==> config.mk <==
export PLATFORM = asap7
export DESIGN_NAME = uart_rx_param_flat
export DESIGN_NICKNAME = d
export VERILOG_FILES = /design/src/rtl/uart_pkg.sv /design/src/rtl/uart_rx_param_if.sv /design/src/rtl/uart_baud_gen.sv /design/src/rtl/uart_rx_param.sv /design/src/flat_wrapper.sv
export SDC_FILE = /design/constraint.sdc
export NUM_CORES = 1
export LEC_CHECK = 0
export BUFFER_PORTS_ARGS = -buffer_cell BUFx2_ASAP7_75t_R
export CORE_MARGIN = 1
export CORE_UTILIZATION = 54
export CORNER = BC
export DETAILED_ROUTE_END_ITERATION = 8
export PLACE_DENSITY_LB_ADDON = 0.05
export SYNTH_ARGS = -nofsm -noshare
export SYNTH_HDL_FRONTEND = slang
export SYNTH_SLANG_ARGS = --single-unit
==> constraint.sdc <==
# times in ps, capacitances in fF
create_clock -name clk -period 247 [get_ports clk]
set_clock_uncertainty 10 [all_clocks]
set_input_delay 24.7 -clock clk [delete_from_list [all_inputs] [get_ports clk]]
set_output_delay 24.7 -clock clk [all_outputs]
set_load 5 [all_outputs]
==> src/rtl/uart_pkg.sv <==
`default_nettype none
// ============================================================================
//  Module   : uart_pkg
//  Purpose  : Shared types and default sizing for the parametrised UART
//             receiver (uart_rx_param) and its baud tick generator.
//  Contents : uart_rx_state_t  receiver FSM state encoding
//             c_DBIT, c_OVS, c_SB_TICK, c_DVSR_BIT  default parameters
//  Revision : 1.0  initial release
// ============================================================================
package uart_pkg;

    localparam int c_DBIT     = 8;   // data bits per frame
    localparam int c_OVS      = 16;  // oversampling ticks per bit
    localparam int c_SB_TICK  = 16;  // ticks spent in the stop bit(s)
    localparam int c_DVSR_BIT = 13;  // width of the baud divisor

    typedef enum logic [2:0] {
        IDLE   = 3'd0,
        START  = 3'd1,
        DATA   = 3'd2,
        PARITY = 3'd3,
        STOP   = 3'd4
    } uart_rx_state_t;

endpackage
`default_nettype wire

==> src/rtl/uart_rx_param_if.sv <==
`default_nettype none
// ============================================================================
//  Module   : uart_rx_param_if
//  Purpose  : Bundles the serial line, configuration and consumer-side
//             handshake of uart_rx_param.
//  Modports : master - the receiver (drives dout, rx_valid and status)
//             slave  - the pad/config/consumer side (drives rx, dvsr,
//                      parity_odd, rx_ack)
//  Revision : 1.0  initial release
// ============================================================================
interface uart_rx_param_if import uart_pkg::*; #(
    parameter int DBIT     = c_DBIT,
    parameter int DVSR_BIT = c_DVSR_BIT
);
    logic [DVSR_BIT-1:0] dvsr;
    logic                parity_odd;
    logic                rx;
    logic                rx_ack;
    logic [DBIT-1:0]     dout;
    logic                rx_valid;
    logic                rx_done_tick;
    logic                frame_err;
    logic                parity_err;
    logic                break_det;
    logic                overrun_err;

    modport master (
        input  dvsr, parity_odd, rx, rx_ack,
        output dout, rx_valid, rx_done_tick, frame_err, parity_err,
               break_det, overrun_err
    );

    modport slave (
        output dvsr, parity_odd, rx, rx_ack,
        input  dout, rx_valid, rx_done_tick, frame_err, parity_err,
               break_det, overrun_err
    );
endinterface
`default_nettype wire

==> src/rtl/uart_baud_gen.sv <==
`default_nettype none
// ============================================================================
//  Module   : uart_baud_gen
//  Purpose  : Oversampling tick generator. Counts 0..dvsr_q and pulses tick
//             when the count equals dvsr_q (period dvsr_q+1 clocks).
//             clr restarts the count and latches dvsr, so each frame runs
//             with one divisor and a phase aligned to its start edge.
//  Ports    : clk, reset (async, active high), dvsr (divisor), clr,
//             tick (1-clock pulse)
//  Revision : 1.0  initial release
// ============================================================================
module uart_baud_gen #(
    parameter int DVSR_BIT = 13
) (
    input  logic                clk,
    input  logic                reset,
    input  logic [DVSR_BIT-1:0] dvsr,
    input  logic                clr,
    output logic                tick
);
    logic [DVSR_BIT-1:0] r_cnt;
    logic [DVSR_BIT-1:0] r_dvsr_q;

    always_ff @(posedge clk or posedge reset) begin
        if (reset) begin
            r_cnt    <= '0;
            r_dvsr_q <= '0;
        end else if (clr) begin
            r_cnt    <= '0;
            r_dvsr_q <= dvsr;
        end else if (r_cnt == r_dvsr_q) begin
            r_cnt    <= '0;
        end else begin
            r_cnt    <= r_cnt + DVSR_BIT'(1);
        end
    end

    assign tick = (r_cnt == r_dvsr_q);
endmodule
`default_nettype wire

==> src/rtl/uart_rx_param.sv <==
`default_nettype none
// ============================================================================
//  Module   : uart_rx_param
//  Purpose  : Parametrised oversampling UART receiver with a held output
//             word, rx_ack handshake and framing/break/overrun/parity status.
//  Ports    : clk, reset (async, active high)
//             bus (uart_rx_param_if.master):
//               dvsr, parity_odd, rx, rx_ack       inputs
//               dout, rx_valid, rx_done_tick,
//               frame_err, parity_err, break_det,
//               overrun_err                        outputs
//  Options  : UART_PARITY_EN - adds a parity bit after the data bits and
//             drives parity_err; otherwise parity_err is 0.
//  Revision : 1.0  initial release
// ============================================================================
module uart_rx_param import uart_pkg::*; #(
    parameter int DBIT     = c_DBIT,
    parameter int OVS      = c_OVS,
    parameter int SB_TICK  = c_SB_TICK,
    parameter int DVSR_BIT = c_DVSR_BIT
) (
    input  logic          clk,
    input  logic          reset,
    uart_rx_param_if.master bus
);
    // Tick counter must hold up to 2*OVS-1 (two stop bits).
    localparam int c_S_W = $clog2(2 * OVS);
    localparam int c_N_W = $clog2(DBIT);
    localparam logic [c_S_W-1:0] c_S_HALF = c_S_W'(OVS / 2 - 1);
    localparam logic [c_S_W-1:0] c_S_BIT  = c_S_W'(OVS - 1);
    localparam logic [c_S_W-1:0] c_S_STOP = c_S_W'(SB_TICK - 1);
    localparam logic [c_N_W-1:0] c_N_LAST = c_N_W'(DBIT - 1);

    logic [1:0]       r_sync;
    logic             w_rx_s;
    uart_rx_state_t   r_state, w_state_next;
    logic [c_S_W-1:0] r_s, w_s_next;
    logic [c_N_W-1:0] r_n, w_n_next;
    logic [DBIT-1:0]  r_b, w_b_next;
    logic             w_tick, w_clr, w_done, w_par_err;

    logic [DBIT-1:0]  r_dout;
    logic             r_valid, r_done_tick, r_frame_err, r_parity_err;
    logic             r_break_det, r_overrun_err;

    // Two-flop synchroniser; resets to the idle (high) line level.
    always_ff @(posedge clk or posedge reset) begin
        if (reset) r_sync <= 2'b11;
        else       r_sync <= {r_sync[0], bus.rx};
    end
    assign w_rx_s = r_sync[1];

    uart_baud_gen #(.DVSR_BIT(DVSR_BIT)) u_baud (
        .clk   (clk),
        .reset (reset),
        .dvsr  (bus.dvsr),
        .clr   (w_clr),
        .tick  (w_tick)
    );

`ifdef UART_PARITY_EN
    logic r_pbit, w_pbit_next;
    always_ff @(posedge clk or posedge reset) begin
        if (reset) r_pbit <= 1'b0;
        else       r_pbit <= w_pbit_next;
    end
    assign w_par_err = (^{r_b, r_pbit}) ^ bus.parity_odd;
`else
    logic w_unused_parity_odd;
    assign w_unused_parity_odd = bus.parity_odd;
    assign w_par_err = 1'b0;
`endif

    always_ff @(posedge clk or posedge reset) begin
        if (reset) begin
            r_state <= IDLE;
            r_s     <= '0;
            r_n     <= '0;
            r_b     <= '0;
        end else begin
            r_state <= w_state_next;
            r_s     <= w_s_next;
            r_n     <= w_n_next;
            r_b     <= w_b_next;
        end
    end

    always_comb begin
        w_state_next = r_state;
        w_s_next     = r_s;
        w_n_next     = r_n;
        w_b_next     = r_b;
        w_clr        = 1'b0;
        w_done       = 1'b0;
`ifdef UART_PARITY_EN
        w_pbit_next  = r_pbit;
`endif
        case (r_state)
            IDLE: begin
                if (!w_rx_s) begin
                    w_state_next = START;
                    w_s_next     = '0;
                    w_clr        = 1'b1;
                end
            end
            START: begin
                if (w_tick) begin
                    if (r_s == c_S_HALF) begin
                        // Start bit must still be low at mid-bit, else glitch.
                        w_state_next = w_rx_s ? IDLE : DATA;
                        w_s_next     = '0;
                        w_n_next     = '0;
                    end else begin
                        w_s_next = r_s + c_S_W'(1);
                    end
                end
            end
            DATA: begin
                if (w_tick) begin
                    if (r_s == c_S_BIT) begin
                        w_s_next = '0;
                        w_b_next = {w_rx_s, r_b[DBIT-1:1]};
                        if (r_n == c_N_LAST) begin
`ifdef UART_PARITY_EN
                            w_state_next = PARITY;
`else
                            w_state_next = STOP;
`endif
                        end else begin
                            w_n_next = r_n + c_N_W'(1);
                        end
                    end else begin
                        w_s_next = r_s + c_S_W'(1);
                    end
                end
            end
`ifdef UART_PARITY_EN
            PARITY: begin
                if (w_tick) begin
                    if (r_s == c_S_BIT) begin
                        w_pbit_next  = w_rx_s;
                        w_state_next = STOP;
                        w_s_next     = '0;
                    end else begin
                        w_s_next = r_s + c_S_W'(1);
                    end
                end
            end
`endif
            STOP: begin
                if (w_tick) begin
                    if (r_s == c_S_STOP) begin
                        w_done       = 1'b1;
                        w_state_next = IDLE;
                        w_s_next     = '0;
                    end else begin
                        w_s_next = r_s + c_S_W'(1);
                    end
                end
            end
            default: w_state_next = IDLE;
        endcase
    end

    // Output holding register. A completing frame is only accepted when the
    // previous word is gone (or being acked this cycle); otherwise it is
    // dropped and recorded as an overrun.
    always_ff @(posedge clk or posedge reset) begin
        if (reset) begin
            r_dout        <= '0;
            r_valid       <= 1'b0;
            r_done_tick   <= 1'b0;
            r_frame_err   <= 1'b0;
            r_parity_err  <= 1'b0;
            r_break_det   <= 1'b0;
            r_overrun_err <= 1'b0;
        end else begin
            r_done_tick <= w_done;
            if (w_done) begin
                if (!r_valid || bus.rx_ack) begin
                    r_dout       <= r_b;
                    r_valid      <= 1'b1;
                    r_frame_err  <= ~w_rx_s;
                    r_break_det  <= (r_b == '0) & ~w_rx_s;
                    r_parity_err <= w_par_err;
                end else begin
                    r_overrun_err <= 1'b1;
                end
            end else if (bus.rx_ack && r_valid) begin
                r_valid       <= 1'b0;
                r_overrun_err <= 1'b0;
            end
        end
    end

    assign bus.dout         = r_dout;
    assign bus.rx_valid     = r_valid;
    assign bus.rx_done_tick = r_done_tick;
    assign bus.frame_err    = r_frame_err;
    assign bus.parity_err   = r_parity_err;
    assign bus.break_det    = r_break_det;
    assign bus.overrun_err  = r_overrun_err;
endmodule
`default_nettype wire

==> src/flat_wrapper.sv <==
// flat-port wrapper written by rule: the top's interface ports become plain ports
module uart_rx_param_flat import uart_pkg::*;
#(
    parameter int DBIT     = c_DBIT,
    parameter int OVS      = c_OVS,
    parameter int SB_TICK  = c_SB_TICK,
    parameter int DVSR_BIT = c_DVSR_BIT
)
  (clk, reset, bus_dvsr, bus_parity_odd, bus_rx, bus_rx_ack, bus_dout, bus_rx_valid, bus_rx_done_tick, bus_frame_err, bus_parity_err, bus_break_det, bus_overrun_err);
  uart_rx_param_if #(.DBIT(DBIT), .DVSR_BIT(DVSR_BIT)) bus_i ();
  input  logic clk;
  input  logic reset;
  input wire logic [$bits(bus_i.dvsr)-1:0] bus_dvsr;
  input wire logic [$bits(bus_i.parity_odd)-1:0] bus_parity_odd;
  input wire logic [$bits(bus_i.rx)-1:0] bus_rx;
  input wire logic [$bits(bus_i.rx_ack)-1:0] bus_rx_ack;
  output wire logic [$bits(bus_i.dout)-1:0] bus_dout;
  output wire logic [$bits(bus_i.rx_valid)-1:0] bus_rx_valid;
  output wire logic [$bits(bus_i.rx_done_tick)-1:0] bus_rx_done_tick;
  output wire logic [$bits(bus_i.frame_err)-1:0] bus_frame_err;
  output wire logic [$bits(bus_i.parity_err)-1:0] bus_parity_err;
  output wire logic [$bits(bus_i.break_det)-1:0] bus_break_det;
  output wire logic [$bits(bus_i.overrun_err)-1:0] bus_overrun_err;
  assign bus_i.dvsr = bus_dvsr;
  assign bus_i.parity_odd = bus_parity_odd;
  assign bus_i.rx = bus_rx;
  assign bus_i.rx_ack = bus_rx_ack;
  assign bus_dout = bus_i.dout;
  assign bus_rx_valid = bus_i.rx_valid;
  assign bus_rx_done_tick = bus_i.rx_done_tick;
  assign bus_frame_err = bus_i.frame_err;
  assign bus_parity_err = bus_i.parity_err;
  assign bus_break_det = bus_i.break_det;
  assign bus_overrun_err = bus_i.overrun_err;
  uart_rx_param #(.DBIT(DBIT), .OVS(OVS), .SB_TICK(SB_TICK), .DVSR_BIT(DVSR_BIT)) u_core (.clk(clk), .reset(reset), .bus(bus_i));
endmodule
Word level (Yosys, flattened, before mapping)
Index checks and enable logic that the tools add are counted.
W data, S select, Z words.
{ "totals": {"elab_cells": 87, "output_inout_bits": 14, "regBits": 60, "input_bits": 18} }
{ "op_classes": {"eq_ne": 19, "mux": 34, "add_sub_neg": 3, "n_bitwise": 2, "n_reduce_logical": 16} }
{ "ops": {"columns": ["cell", "count"], "rows": [
  ["$mux W3", 13],
  ["$mux W13", 2],
  ["$mux W5", 5],
  ["$pmux W5 S3", 1],
  ["$ne A2 B2 Y1 const B", 7],
  ["$add A13 B1 Y13 const B", 1],
  ["$eq A13 B13 Y1", 1],
  ["$pmux W3 S4", 1],
  ["$mux W1", 10],
  ["$ne A2 B1 Y1 const B", 5],
  ["$logic_not A8 Y1", 1],
  ["$reduce_and A8 Y1", 1],
  ["$eq A3 B3 Y1 const B", 2],
  ["$pmux W3 S2", 1],
  ["$reduce_and A2 Y1", 3],
  ["$reduce_and A6 Y1", 1],
  ["$add A5 B1 Y5 const B", 1],
  ["$eq A5 B3 Y1 const B", 1],
  ["$eq A5 B4 Y1 const B", 1],
  ["$reduce_and A4 Y1", 1],
  ["$reduce_bool A2 Y1", 2],
  ["$add A3 B1 Y3 const B", 1],
  ["$eq A3 B1 Y1 const B", 1],
  ["$eq A3 B2 Y1 const B", 1],
  ["other kinds (10)", 10]
]} }

Depth between registers and ports, before layout
Gate-level depths: netlist (run 1).
{ "logic_depth": {"ltp_word": 6, "mapped_depth": 9, "depth_no_buf": 6} }

Modules after synthesis
Synthesis (run 1) repeated with hierarchy kept, for this count alone.
{ "unflattened": {"hier_cells": 303, "area_unflattened_um2": 46.816} }
{ "by_module_without_submodules": {"columns": ["mod", "cells_per_inst", "n_inst", "area_each_um2"], "rows": [
  ["uart_rx_param", 186, 1, 26.842],
  ["uart_baud_gen", 117, 1, 19.975]
]} }

Worst setup path before layout (run 1)
OpenSTA, ideal clock, no wires.
{ "synth_path": {"kind": "register -> register", "start": "reg u_core.u_baud.r_cnt[6]", "end": "reg u_core.r_b[7]", "path_buffers": 2, "arrival_ps": 214.0, "path_stages_with_launch": 9, "setup_ps": 14.7, "slack_ps": 8.3, "period_less_slack_ps": 238.7, "cell_sequence": "DFFASRHQNx1 XOR2x2 OR4x1 OR4x1 BUFx6f OR3x1 BUFx6f NAND2x1 OA21x2"} }
{ "synth_between": {"elab_chain_cells": 2} }
{ "synth_rtl": {"columns": ["item", "line", "text"], "rows": [
  ["from (decl)", "uart_baud_gen.sv:21", "logic [DVSR_BIT-1:0] r_cnt;"],
  ["from (signal assigned)", "uart_baud_gen.sv:34", "r_cnt <= r_cnt + DVSR_BIT'(1);"],
  ["$eq A13 B13 Y1", "uart_baud_gen.sv:38", "assign tick = (r_cnt == r_dvsr_q);"],
  ["$reduce_and A3 Y1 (no line)", null, null],
  ["to (signal assigned)", "uart_rx_param.sv:84", "r_b <= w_b_next;"],
  ["to (decl)", "uart_rx_param.sv:39", "logic [DBIT-1:0] r_b, w_b_next;"]
]} }
Every way passes these cells.
A chain may end at the register's enable or synchronous reset.

Final worst setup path (run 1)
{ "layout_path": {"start": "reg u_core.u_baud.r_cnt[2]", "end": "reg u_core.r_state[1]"} }
{ "layout_between": {"elab_chain_cells": 3, "elab_cells_between_ends": 5, "cone_classes": "4 x eq/ne; 1 x reduce/logical"} }
{ "layout_rtl": {"columns": ["item", "line", "text"], "rows": [
  ["$eq A13 B13 Y1 (*)", "uart_baud_gen.sv:38", null],
  ["$ne A2 B2 Y1 (no line)", null, null],
  ["$reduce_and A8 Y1 (no line) (*)", null, null],
  ["to (signal assigned)", "uart_rx_param.sv:81", "r_state <= w_state_next;"],
  ["to (decl)", "uart_rx_param.sv:36", "uart_rx_state_t r_state, w_state_next;"]
]} }
Every way passes the cells marked *; elsewhere a longest branch is shown, timed or not.

==> results of run 1 <==
[synthesized netlist by cell type, drive strengths merged (9+ instances only)]
cell type and n:
AND2 21, AO21 9, INV 26, OR2 9
NAND2 30, XNOR2 12, AOI21 18, AND3 17
OR3 16, DFFASRHQN 60, BUF 13, XOR2 13
OA21 18, OAI21 11
[registers in the layout, indices dropped and copies added, names as in the netlist]
| register | cells |
|---|---|
| u_core.r_n | 3 |
| u_core.bus.rx_valid | 1 |
| u_core.bus.break_det | 1 |
| u_core.r_state | 3 |
| u_core.bus.overrun_err | 1 |
| u_core.bus.rx_done_tick | 1 |
| u_core.r_sync | 2 |
| u_core.bus.frame_err | 1 |
| u_core.u_baud.r_dvsr_q | 13 |
| u_core.bus.dout | 8 |
| u_core.r_b | 8 |
| u_core.r_s | 5 |
| u_core.u_baud.r_cnt | 13 |
[stage by stage]
stage / util / cells
final: 0.706 / 534
after global routing: 0.706 / 534
after CTS: 0.704 / 532
after detailed placement: 0.652 / 482
after global placement: 0.652 / 482
after floorplan: - / 367
[cells by family after synthesis]
logic type | synth area share
AOI/OAI and AO/OA | 0.150
and+or+nand+nor | 0.231
xor gates and xnor gates | 0.0847
other | 0.00185
DFF | 0.481
buffers and inverters | 0.0508
[per-layer routing]
layer | global-route usage | vias up
M1 | - | 1274
M2 | 0.201 | 1797
M3 | 0.160 | 145
M4 | 0.0240 | 27
M5 | 0.0295 | 0
M6 | 0 | 0
M7 | 0 | -
[placed cells by master (no fill, tap or decap), types with 2 or more instances in the layout]
cell type    Yosys  routed
OR2x2            8       8
AOI21x1         18      18
NOR3x1           2       2
NOR2x1           5       5
TIEHIx1          1      60
XNOR2x2         12      12
OR4x1            8       7
NAND2x1         30      30
OA21x2          18      18
AO21x1           9       9
INVx1           26      26
XOR2x2          13      13
OA211x2          2       2
BUFx6f           4       3
AND2x2          21      21
AO22x1           2       2
AND4x1           7       7
OR3x1           16      16
BUFx3            2      29
AO32x1           2       2
BUFx2            7      74
BUFx12           0       4
OAI21x1         11      11
DFFASRHQNx1     60      60
AND3x1          16      16
[power groups by stage]
stage | sequential [W] | combinational [W] | clock, W
after floorplan | 0.000323 | 0.000136 | 0
after global placement | 0.000321 | 0.000167 | 0
after detailed placement | 0.000321 | 0.000169 | 0
after CTS | 0.000313 | 0.000181 | 0.000321
after global routing | 0.000313 | 0.000196 | 0.000334
final | 0.000311 | 0.000188 | 0.000321
[how the worst max path moves through the flow]
stage | start | end | slack (ps)
CTS | u_core.u_baud.r_cnt[3] | u_core.r_b[3] | 5
detailed placement | u_core.u_baud.r_cnt[3] | u_core.bus.dout[1] | 3
global route | u_core.u_baud.r_cnt[2] | u_core.r_b[4] | 1
global placement | u_core.u_baud.r_cnt[3] | u_core.bus.dout[7] | 6
floorplan | u_core.u_baud.r_cnt[6] | u_core.r_b[7] | 8
finish | u_core.u_baud.r_cnt[2] | u_core.r_state[1] | 7
[critical path, cell delays in order (launching register included)]
cell and delay [ps]:
DFFASRHQNx1 55, XOR2x2 27, OR3x1 20, OR4x1 33, BUFx6f 20, AO22x1 23, OR4x1 30, OAI21x1 7
[final cells by class]
cell class | count | area (um2)
timing repair buffer | 96 | 7.64
tie | 61 | 2.67
multi-input combinational | 207 | 22.1
sequential | 60 | 22.7
inverter | 26 | 1.14
clock inverter | 1 | 0.0875
clock buffer | 15 | 1.84
tap | 68 | 1.98
fill | 457 | 25.1
[timing repair]
| action | in CTS | in global routing |
|---|---|---|
| setup buffers | 0 | 1 |
| hold endpoints to repair | 23 | 1 |
| endpoints found under the setup margin | 5 | 9 |
| hold buffers | 34 | 1 |
| gates resized for setup | 1 | 0 |
| gates cloned | 0 | 0 |
==> results by group, run 1 <==
Power
  • Tot Pwr: between 0.0008 and 0.0009 W
  • Maximum vdd drop: 0.00397 V
  • NetSw: 0.000235 W
  • Leakage: 34.2 nW
  • Sw Ratio: 0.287
  • Comb pwr share: 0.229
  • Clock network power share: 0.391
  • Seq pwr share: 0.379
  • Power per standard cell area: between 10000 and 15000 mW/mm2
  • Internal: 0.000585 W

Clock network
  • Clock tree buffer depth: 2
  • Num CTS Buffers: 9
  • H-tree Lvls: 3
  • Clock Sinks: 60
  • Root Buffer: BUFx2
  • Clk slew on worst S/H paths: 24 ps
  • Clk Latency, worst-skew pair: roughly 46 ps
  • CTS tree: done

Synthesis
  • Count of cell types in the netlist: 32
  • Dominant synthesized flop cell: DFFASRHQNx1
  • Fraction of registers with async set/reset: 1.00
  • Average size of a mapped cell: about 0.15 um2
  • Register area share after synthesis: 0.481
  • Yosys reg bits: 60
  • Area share of the largest cell type after synthesis: 0.481
  • Post-Syn Area: ~47 um2
  • Yosys Warn Count: 1
  • Largest area contributor in the netlist: DFFASRHQNx1
  • Top cells by area, synth: DFFASRHQNx1 (48%), NAND2x1 (5.5%), AOI21x1 (4.4%)
  • Post-synthesis cell count: around 300

STA
  • Hold WS: 4.08 ps
  • Fin crit period: 240 ps
  • Setup ws final: about 7.1 ps
  • Final period utilization: 0.971
  • Fmax: roughly 4200 MHz
  • Final hold violations: 0
  • RSZ-0062 raised after global routing: no
  • Setup TNS: 0 ps
  • Slew Limit Fails: 0
  • Relative slew margins: 0.774
  • Final setup viols: 0
  • Worst slew pin tran: slightly above 70 ps

GRT
  • Vias in the first global route: 3073
  • First-pass GRT wire length: around 1400 um
  • Total grt overflow: 0
  • GRT Overall Usage: 0.0839
  • Largest net degree at the start of global routing: 29

Die
  • Chip width: approximately 11 um
  • Die area: 129 um2
  • # rows: 34
  • Core area: approximately 85 um2
  • IO Pins: 32
  • Initial Util: 0.555
  • Height of the die: 11.4 um

Placed design
  • Detail Placement HPWL: 609 um
  • Gpl congestion: between 0.5 and 0.6
  • DP Area: 55.6 um2
  • Port Buffers: 29
  • Post-placement setup slack: roughly 3.0 ps

Drt
  • Post-route ant nets: 0
  • Highest metal used: M5
  • WL M4: 69 um
  • DRC: 0
  • Via-to-Cell Ratio: 6.07
  • M3 wire len: between 300 and 400 um
  • WL final: 814 um
  • M2 wire length: about 330 um
  • Initial DRC count: ~150
  • Vias: 3243
  • Initial DRT Pass Iterations: 5
  • Routed len/inst: around 1.5 um

Setup path
  • Crit path DAT: between 200 and 300 ps
  • CP Max Fanout: 10
  • Critical R2R Launch: u_core.u_baud.r_cnt[2]
  • Reg-to-Reg End: u_core.r_state[1]
  • Nature of the critical path endpoint: flop
  • Worst reg-to-reg path cell count: 7
  • Data required time at the worst endpoint: ~270 ps
  • Crit start category: flop
  • Crit Path Category: flop to flop
  • Reg2reg setup slack: slightly above 7 ps

Finish
  • Final Cell Area: approximately 60 um2
  • Fraction of layout cells with a size suffix above 1: 0.410
  • Area grow syn2layout: 27.2%
  • Antenna diodes: 0
  • Layout Nets: ~480

Status
  • Status: finished clean

Flow run
  • Maxcap violations: 0

Hold path
  • Hold Crit Start: bus_dvsr[2]
  • Hold path depth: 4
  • Hold EP: u_core.u_baud.r_dvsr_q[2]
  • Hold Path Class: input port to flop
No activity file was read; power rests on OpenSTA's default activity.
==> run 2, diff against run 1 <==
--- a/config.mk
+++ b/config.mk
@@ -7,10 +7,11 @@
 export LEC_CHECK = 0
 export BUFFER_PORTS_ARGS = -buffer_cell BUFx2_ASAP7_75t_R
 export CORE_MARGIN = 1
-export CORE_UTILIZATION = 54
+export CORE_UTILIZATION = 60
 export CORNER = BC
 export DETAILED_ROUTE_END_ITERATION = 8
-export PLACE_DENSITY_LB_ADDON = 0.05
+export GPL_TIMING_DRIVEN = 0
+export PLACE_DENSITY_LB_ADDON = 0.15
 export SYNTH_ARGS = -nofsm -noshare
 export SYNTH_HDL_FRONTEND = slang
 export SYNTH_SLANG_ARGS = --single-unit
==> constraint.sdc (replaced) <==
# times in ps, capacitances in fF
create_clock -name clk -period 230 [get_ports clk]
set_clock_uncertainty 10 [all_clocks]
set_input_delay 23 -clock clk [delete_from_list [all_inputs] [get_ports clk]]
set_output_delay 23 -clock clk [all_outputs]
set_load 5 [all_outputs]
==> run 2 against run 1 <==
Compared with the run above: the flow now finishes with violations (setup timing); setup slack worse by 19 ps; register-to-register slack worse by 19 ps; sequential share of layout area down 1.1 points; combinational power up 16%; sequential power up 7.7%; global-route usage up 0.87 points; total power up 4.7%; die area down 8.3%; clock-buffer cell count down 1; via count up 5.8%; first-iteration DRC count down 42%.
==> results by group, run 2 (same netlist as run 1, synthesis figures left out) <==
Status
  • Status: finished with violations
  • Failing checks: setup timing

STA
  • Fmax: 4130 MHz
  • Final setup viols: 22
  • Relative slew margins: 0.806
  • Setup ws final: -12.4 ps
  • Final hold violations: 0
  • Fin crit period: between 200 and 250 ps
  • Slew Limit Fails: 0
  • Setup TNS: -157 ps
  • Worst slew pin tran: 62.2 ps
  • RSZ-0062 raised after global routing: yes
  • Final period utilization: 1.05

Finish
  • Layout filler cell count: around 320
  • Most common cell after layout, fill and taps aside: BUFx2
  • Antenna diodes: 0
  • Commonest cells after routing, fill and taps aside: BUFx2 (81), DFFASRHQNx1 (60), TIEHIx1 (60)
  • Area grow syn2layout: 30.8%
  • Final Cell Area: about 62 um2
  • Multi-input gate area: around 22 um2
  • Layout Nets: roughly 490
  • FF/Latch Area: 22.7 um2
  • Finished Layout Cells: 544
  • Top flop regs: u_core.u_baud.r_cnt x13, u_core.u_baud.r_dvsr_q x13
  • Fraction of layout cells with a size suffix above 1: 0.440

Power
  • Power per standard cell area: roughly 14000 mW/mm2
  • Leakage: 37.5 nW
  • Maximum vdd drop: 0.00472 V
  • Tot Pwr: roughly 0.00086 W

Drt
  • DRC: 0
  • Routed len/inst: approximately 1.7 um
  • Vias: roughly 3400
  • Initial DRT Pass Iterations: 4
  • WL final: between 800 and 900 um
  • Initial DRC count: 85
  • Via-to-Cell Ratio: 6.31
  • Post-route ant nets: 0

Setup path
  • Crit path DAT: ~260 ps
  • Nature of the critical path endpoint: flop
  • Crit start category: flop
  • Data required time at the worst endpoint: about 250 ps
  • CP Max Fanout: 7
  • Crit Path Category: flop to flop

Clock network
  • Clock tree buffer depth: 2
  • H-tree Lvls: 3
  • CTS tree: done
  • Num CTS Buffers: 9
  • Clk slew on worst S/H paths: between 20 and 25 ps
  • Root Buffer: BUFx2
  • Clk Latency, worst-skew pair: between 40 and 50 ps
  • Clock Sinks: 60

Die
  • Core area: around 76 um2
  • IO Pins: 32
  • Initial Util: 0.622
  • # rows: 32
  • Die area: roughly 120 um2
  • Chip width: 10.9 um
  • Height of the die: roughly 11 um

Placed design
  • Gpl congestion: 0.542
  • Cell count after placement: approximately 460
  • Detail Placement HPWL: 562 um
  • Port Buffers: 29
  • DP Area: around 54 um2

GRT
  • Vias in the first global route: 3143
  • Total grt overflow: 0
  • Largest net degree at the start of global routing: 43
  • GRT Overall Usage: 0.0926
  • First-pass GRT wire length: ~1400 um

Hold path
  • Hold Path Class: input port to asynchronous set/reset pin

Flow run
  • Maxcap violations: 0
run 2: cell count changes in the layout (fill, tap and decap cells not counted), sizes merged:
cell,delta
INV,+1
BUF,+13
run 2: routing by layer:
layer	vias up	wire length (um)	GRT usage
M7	-	0	0
M6	0	0	0
M5	0	24	0.0267
M4	31	99	0.0251
M3	218	463	0.188
M2	1881	310	0.214
M1	1302	-	-
run 2: critical path: stages (launching register included):
cell         delay (ps)
DFFASRHQNx1          45
BUFx6f               16
XOR2x2               18
OR4x1                26
OR4x1                33
BUFx6f               17
OR3x1                21
BUFx6f               16
NAND2x1               8
OA21x2               17
run 2: final timing paths:
kind	start	to	slack (ps)	cells after the start
hold / removal	reset	u_core.u_baud.r_cnt[12]	2	4
setup / recovery	u_core.u_baud.r_cnt[11]	u_core.r_b[7]	-12	9
min in group clk	bus_dvsr[1]	u_core.u_baud.r_dvsr_q[1]	3	4
max in group asynchronous	reset	u_core.r_sync[1]	136	5
hold reg to reg	u_core.r_sync[0]	u_core.r_sync[1]	20	1
setup reg to reg	u_core.u_baud.r_cnt[11]	u_core.r_b[7]	-12	9
run 2: repair_timing:
action	4_1_cts	5_1_grt
gates resized for setup	3	8
pin swaps	10	6
endpoints found under the setup margin	26	31
setup buffers	18	14
hold buffers	35	0
endpoints found under the hold margin	34	0
run 2: stage by stage:
stage	hold WS, ps	setup WS (ps)	utilization
floorplan	3.03	-8.37	-
finish	1.93	-12.4	0.814
detailed placement	14.1	-19.8	0.713
global route	0.627	-15.2	0.814
CTS	1.92	-13.5	0.794
global placement	14.1	-18.5	0.708
run 2: area by class of cell:
class,instances,share of cell area
Tap cell,64,0.0301
Tie cell,61,0.0431
Clock buffer,14,0.0250
Multi-Input combinational cell,207,0.363
Sequential cell,60,0.367
Timing Repair Buffer,97,0.129
Clock inverter,2,0.00259
Buffer,13,0.0214
Inverter,26,0.0186
run 2: power by group:
part / switching, W / total [W] / internal [W]
Combinational: 0.0000833 / 0.000218 / 0.000134
Sequential: 0.0000272 / 0.000335 / 0.000308
Clock: 0.000147 / 0.000306 / 0.000159
==> run 3, diff against run 2 <==
--- a/config.mk
+++ b/config.mk
@@ -7,7 +7,7 @@
 export LEC_CHECK = 0
 export BUFFER_PORTS_ARGS = -buffer_cell BUFx2_ASAP7_75t_R
 export CORE_MARGIN = 1
-export CORE_UTILIZATION = 60
+export CORE_UTILIZATION = 39
 export CORNER = BC
 export DETAILED_ROUTE_END_ITERATION = 8
 export GPL_TIMING_DRIVEN = 0
==> run 3 against run 2 <==
Compared with the run above: the flow still finishes with violations (setup timing); clock power rose by 15%; combinational power rose by 5%; clock-buffer cell count is the same; sequential share of layout area down 0.96 points; setup slack gained 0.72 ps; sequential cell count did not move; critical path depth shrank 1; worst hold slack better by 0.54 ps; fmax up 0.30%; via count is 3.4% lower; global-route usage decreased by 2.6 points; largest power group is now the clock network.
==> results by group, run 3 (same netlist as run 1, synthesis figures left out) <==
STA
  • Fmax: just over 4000 MHz
  • Setup ws final: -11.7 ps
  • Final period utilization: 1.05
  • Worst slew pin tran: slightly below 70 ps
  • Setup TNS: -154 ps
  • Fin crit period: approximately 240 ps
  • Relative slew margins: 0.783
  • Slew Limit Fails: 0
  • Final hold violations: 0
  • Final setup viols: 20
  • RSZ-0062 raised after global routing: yes

Setup path
  • Crit start category: flop
  • CP most frequent cell: OR4x1
  • Slowest-stage cell, CP: DFFASRHQNx1
  • Crit path DAT: between 200 and 300 ps
  • Crit-path cells: BUFx6f -> XOR2x2 -> OR4x1 -> OR4x1 -> OR4x1 -> BUFx3 -> AND2x2 -> AOI21x1
  • Reg-to-Reg End: u_core.bus.dout[7]
  • CP endpoint: u_core.bus.dout[7]
  • Worst reg-to-reg path cell count: 8
  • Reg2reg setup slack: -12 ps
  • Crit-path max cell delay: about 43 ps
  • Nature of the critical path endpoint: flop
  • CP Max Fanout: 5
  • Worst setup path startpoint: u_core.u_baud.r_cnt[0]
  • Crit Path Category: flop to flop
  • Data required time at the worst endpoint: ~250 ps
  • Critical R2R Launch: u_core.u_baud.r_cnt[0]

Finish
  • Layout Nets: between 500 and 600
  • Finished Layout Cells: 570
  • Fraction of layout cells with a size suffix above 1: 0.447
  • Antenna diodes: 0
  • FF/Latch Area: about 23 um2
  • Top flop regs: u_core.u_baud.r_cnt x13, u_core.u_baud.r_dvsr_q x13
  • Most common cell after layout, fill and taps aside: BUFx2
  • Commonest cells after routing, fill and taps aside: BUFx2 (72), DFFASRHQNx1 (60), TIEHIx1 (60)
  • Final Core Density: 0.537
  • Layout filler cell count: 641
  • Area grow syn2layout: 34.4%
  • Multi-input gate area: 22.4 um2

Status
  • Failing checks: setup timing
  • Status: finished with violations

Die
  • Height of the die: 13.0 um
  • Core area: between 100 and 150 um2
  • # rows: 40
  • Chip width: 13.0 um
  • IO Pins: 32
  • Initial Util: 0.400
  • Die area: 169 um2

Drt
  • Initial DRT Pass Iterations: 3
  • WL final: roughly 870 um
  • WL M4: ~55 um
  • Post-route ant nets: 0
  • DRC: 0
  • M2 wire length: between 300 and 400 um
  • Initial DRC count: 41
  • Vias: ~3300
  • Routed len/inst: between 1.5 and 2 um
  • Via-to-Cell Ratio: just under 6
  • M3 wire len: ~410 um

Flow run
  • Maxcap violations: 0

GRT
  • Grt M4 use: 0.0232
  • Total grt overflow: 0
  • GRT Overall Usage: 0.0667
  • Grt peak-use layer: M2
  • First-pass GRT wire length: approximately 1400 um
  • GR Layer Usage M3: 0.126
  • Largest net degree at the start of global routing: 43
  • Vias in the first global route: around 3100
  • M2 Use GR: 0.158

Placed design
  • Port Buffers: 29
  • Gpl congestion: 0.517
  • Detail Placement HPWL: around 570 um
  • Cell count after placement: around 480

Power
  • Tot Pwr: roughly 0.00091 W
  • Leakage: approximately 40 nW
  • Maximum vdd drop: roughly 0.0051 V
  • Power per standard cell area: 14400 mW/mm2

Clock network
  • Root Buffer: BUFx4
  • Clk slew on worst S/H paths: between 10 and 15 ps
  • H-tree Lvls: 3
  • Num CTS Buffers: 9
  • Clock Sinks: 60
  • Clock tree buffer depth: 2
  • CTS tree: done
  • Clk Latency, worst-skew pair: approximately 46 ps

Hold path
  • Hold Path Class: input port to asynchronous set/reset pin
==> run 3: cell types whose count changed in the layout (fill, tap and decap cells not counted), moves of 2 or more <==
cell,delta
BUFx2,-9
BUFx4,+9
BUFx3,+8
BUFx6f,+2
==> run 3: worst min-delay path by stage <==
stage / from / end / slack, ps / cells after the start
floorplan: bus_rx / u_core.r_sync[0] / 3 / 0
global placement: bus_rx / u_core.r_sync[0] / 14 / 1
detailed placement: bus_rx / u_core.r_sync[0] / 14 / 1
CTS: bus_dvsr[11] / u_core.u_baud.r_dvsr_q[11] / 2 / 4
global route: bus_dvsr[12] / u_core.u_baud.r_dvsr_q[12] / 0.9 / 4
finish: reset / u_core.bus.dout[2] / 2 / 4
==> run 3: per-layer routing <==
layer	share of wire	up-vias
M7	0	-
M6	0	0
M5	0.026	0
M4	0.063	22
M3	0.47	110
M2	0.44	1861
M1	-	1322
==> run 3: timing repair <==
item,CTS,global route
hold endpoints to repair,34,0
pin swaps,5,12
resized for setup,1,13
setup buffers,19,23
hold buffers,35,0
endpoints found under the setup margin,24,38
gates cloned,0,1
==> run 3: layout make-up <==
class | instances | share of cell area
sequential | 60 | 0.358
buffer | 12 | 0.0186
inverter | 26 | 0.0181
timing repair buffer | 108 | 0.143
clock buffer | 14 | 0.0284
clock inverter | 2 | 0.00252
tap | 80 | 0.0367
tie | 61 | 0.0420
multi-input combinational | 207 | 0.353
==> run 3: per-stage QoR <==
step	hold WS (ps)	setup slack, ps	instance area (um2)
finish	2.48	-11.7	63.6
global route	0.882	-16.9	63.6
floorplan	3.03	-8.37	49.9
CTS	2.47	-11.2	61.1
detailed placement	14.1	-21.1	54.7
global placement	14.0	-21.2	54.3
==> run 3: power by group <==
part / switching (W) / internal [W] / total, W
registers: 0.0000244 / 0.000310 / 0.000334
logic: 0.0000839 / 0.000145 / 0.000229
clock network: 0.000150 / 0.000200 / 0.000351
total: 0.000259 / 0.000655 / 0.000914
==> run 3: critical path, delay by kind of cell, from the launching register on <==
kind	cells	cell delay, ps
AND/OR/NAND/NOR	4	110
flip-flops	1	43
buffers and inverters	2	37
XOR/XNOR	1	18
AO/OA/AOI/OAI	1	9
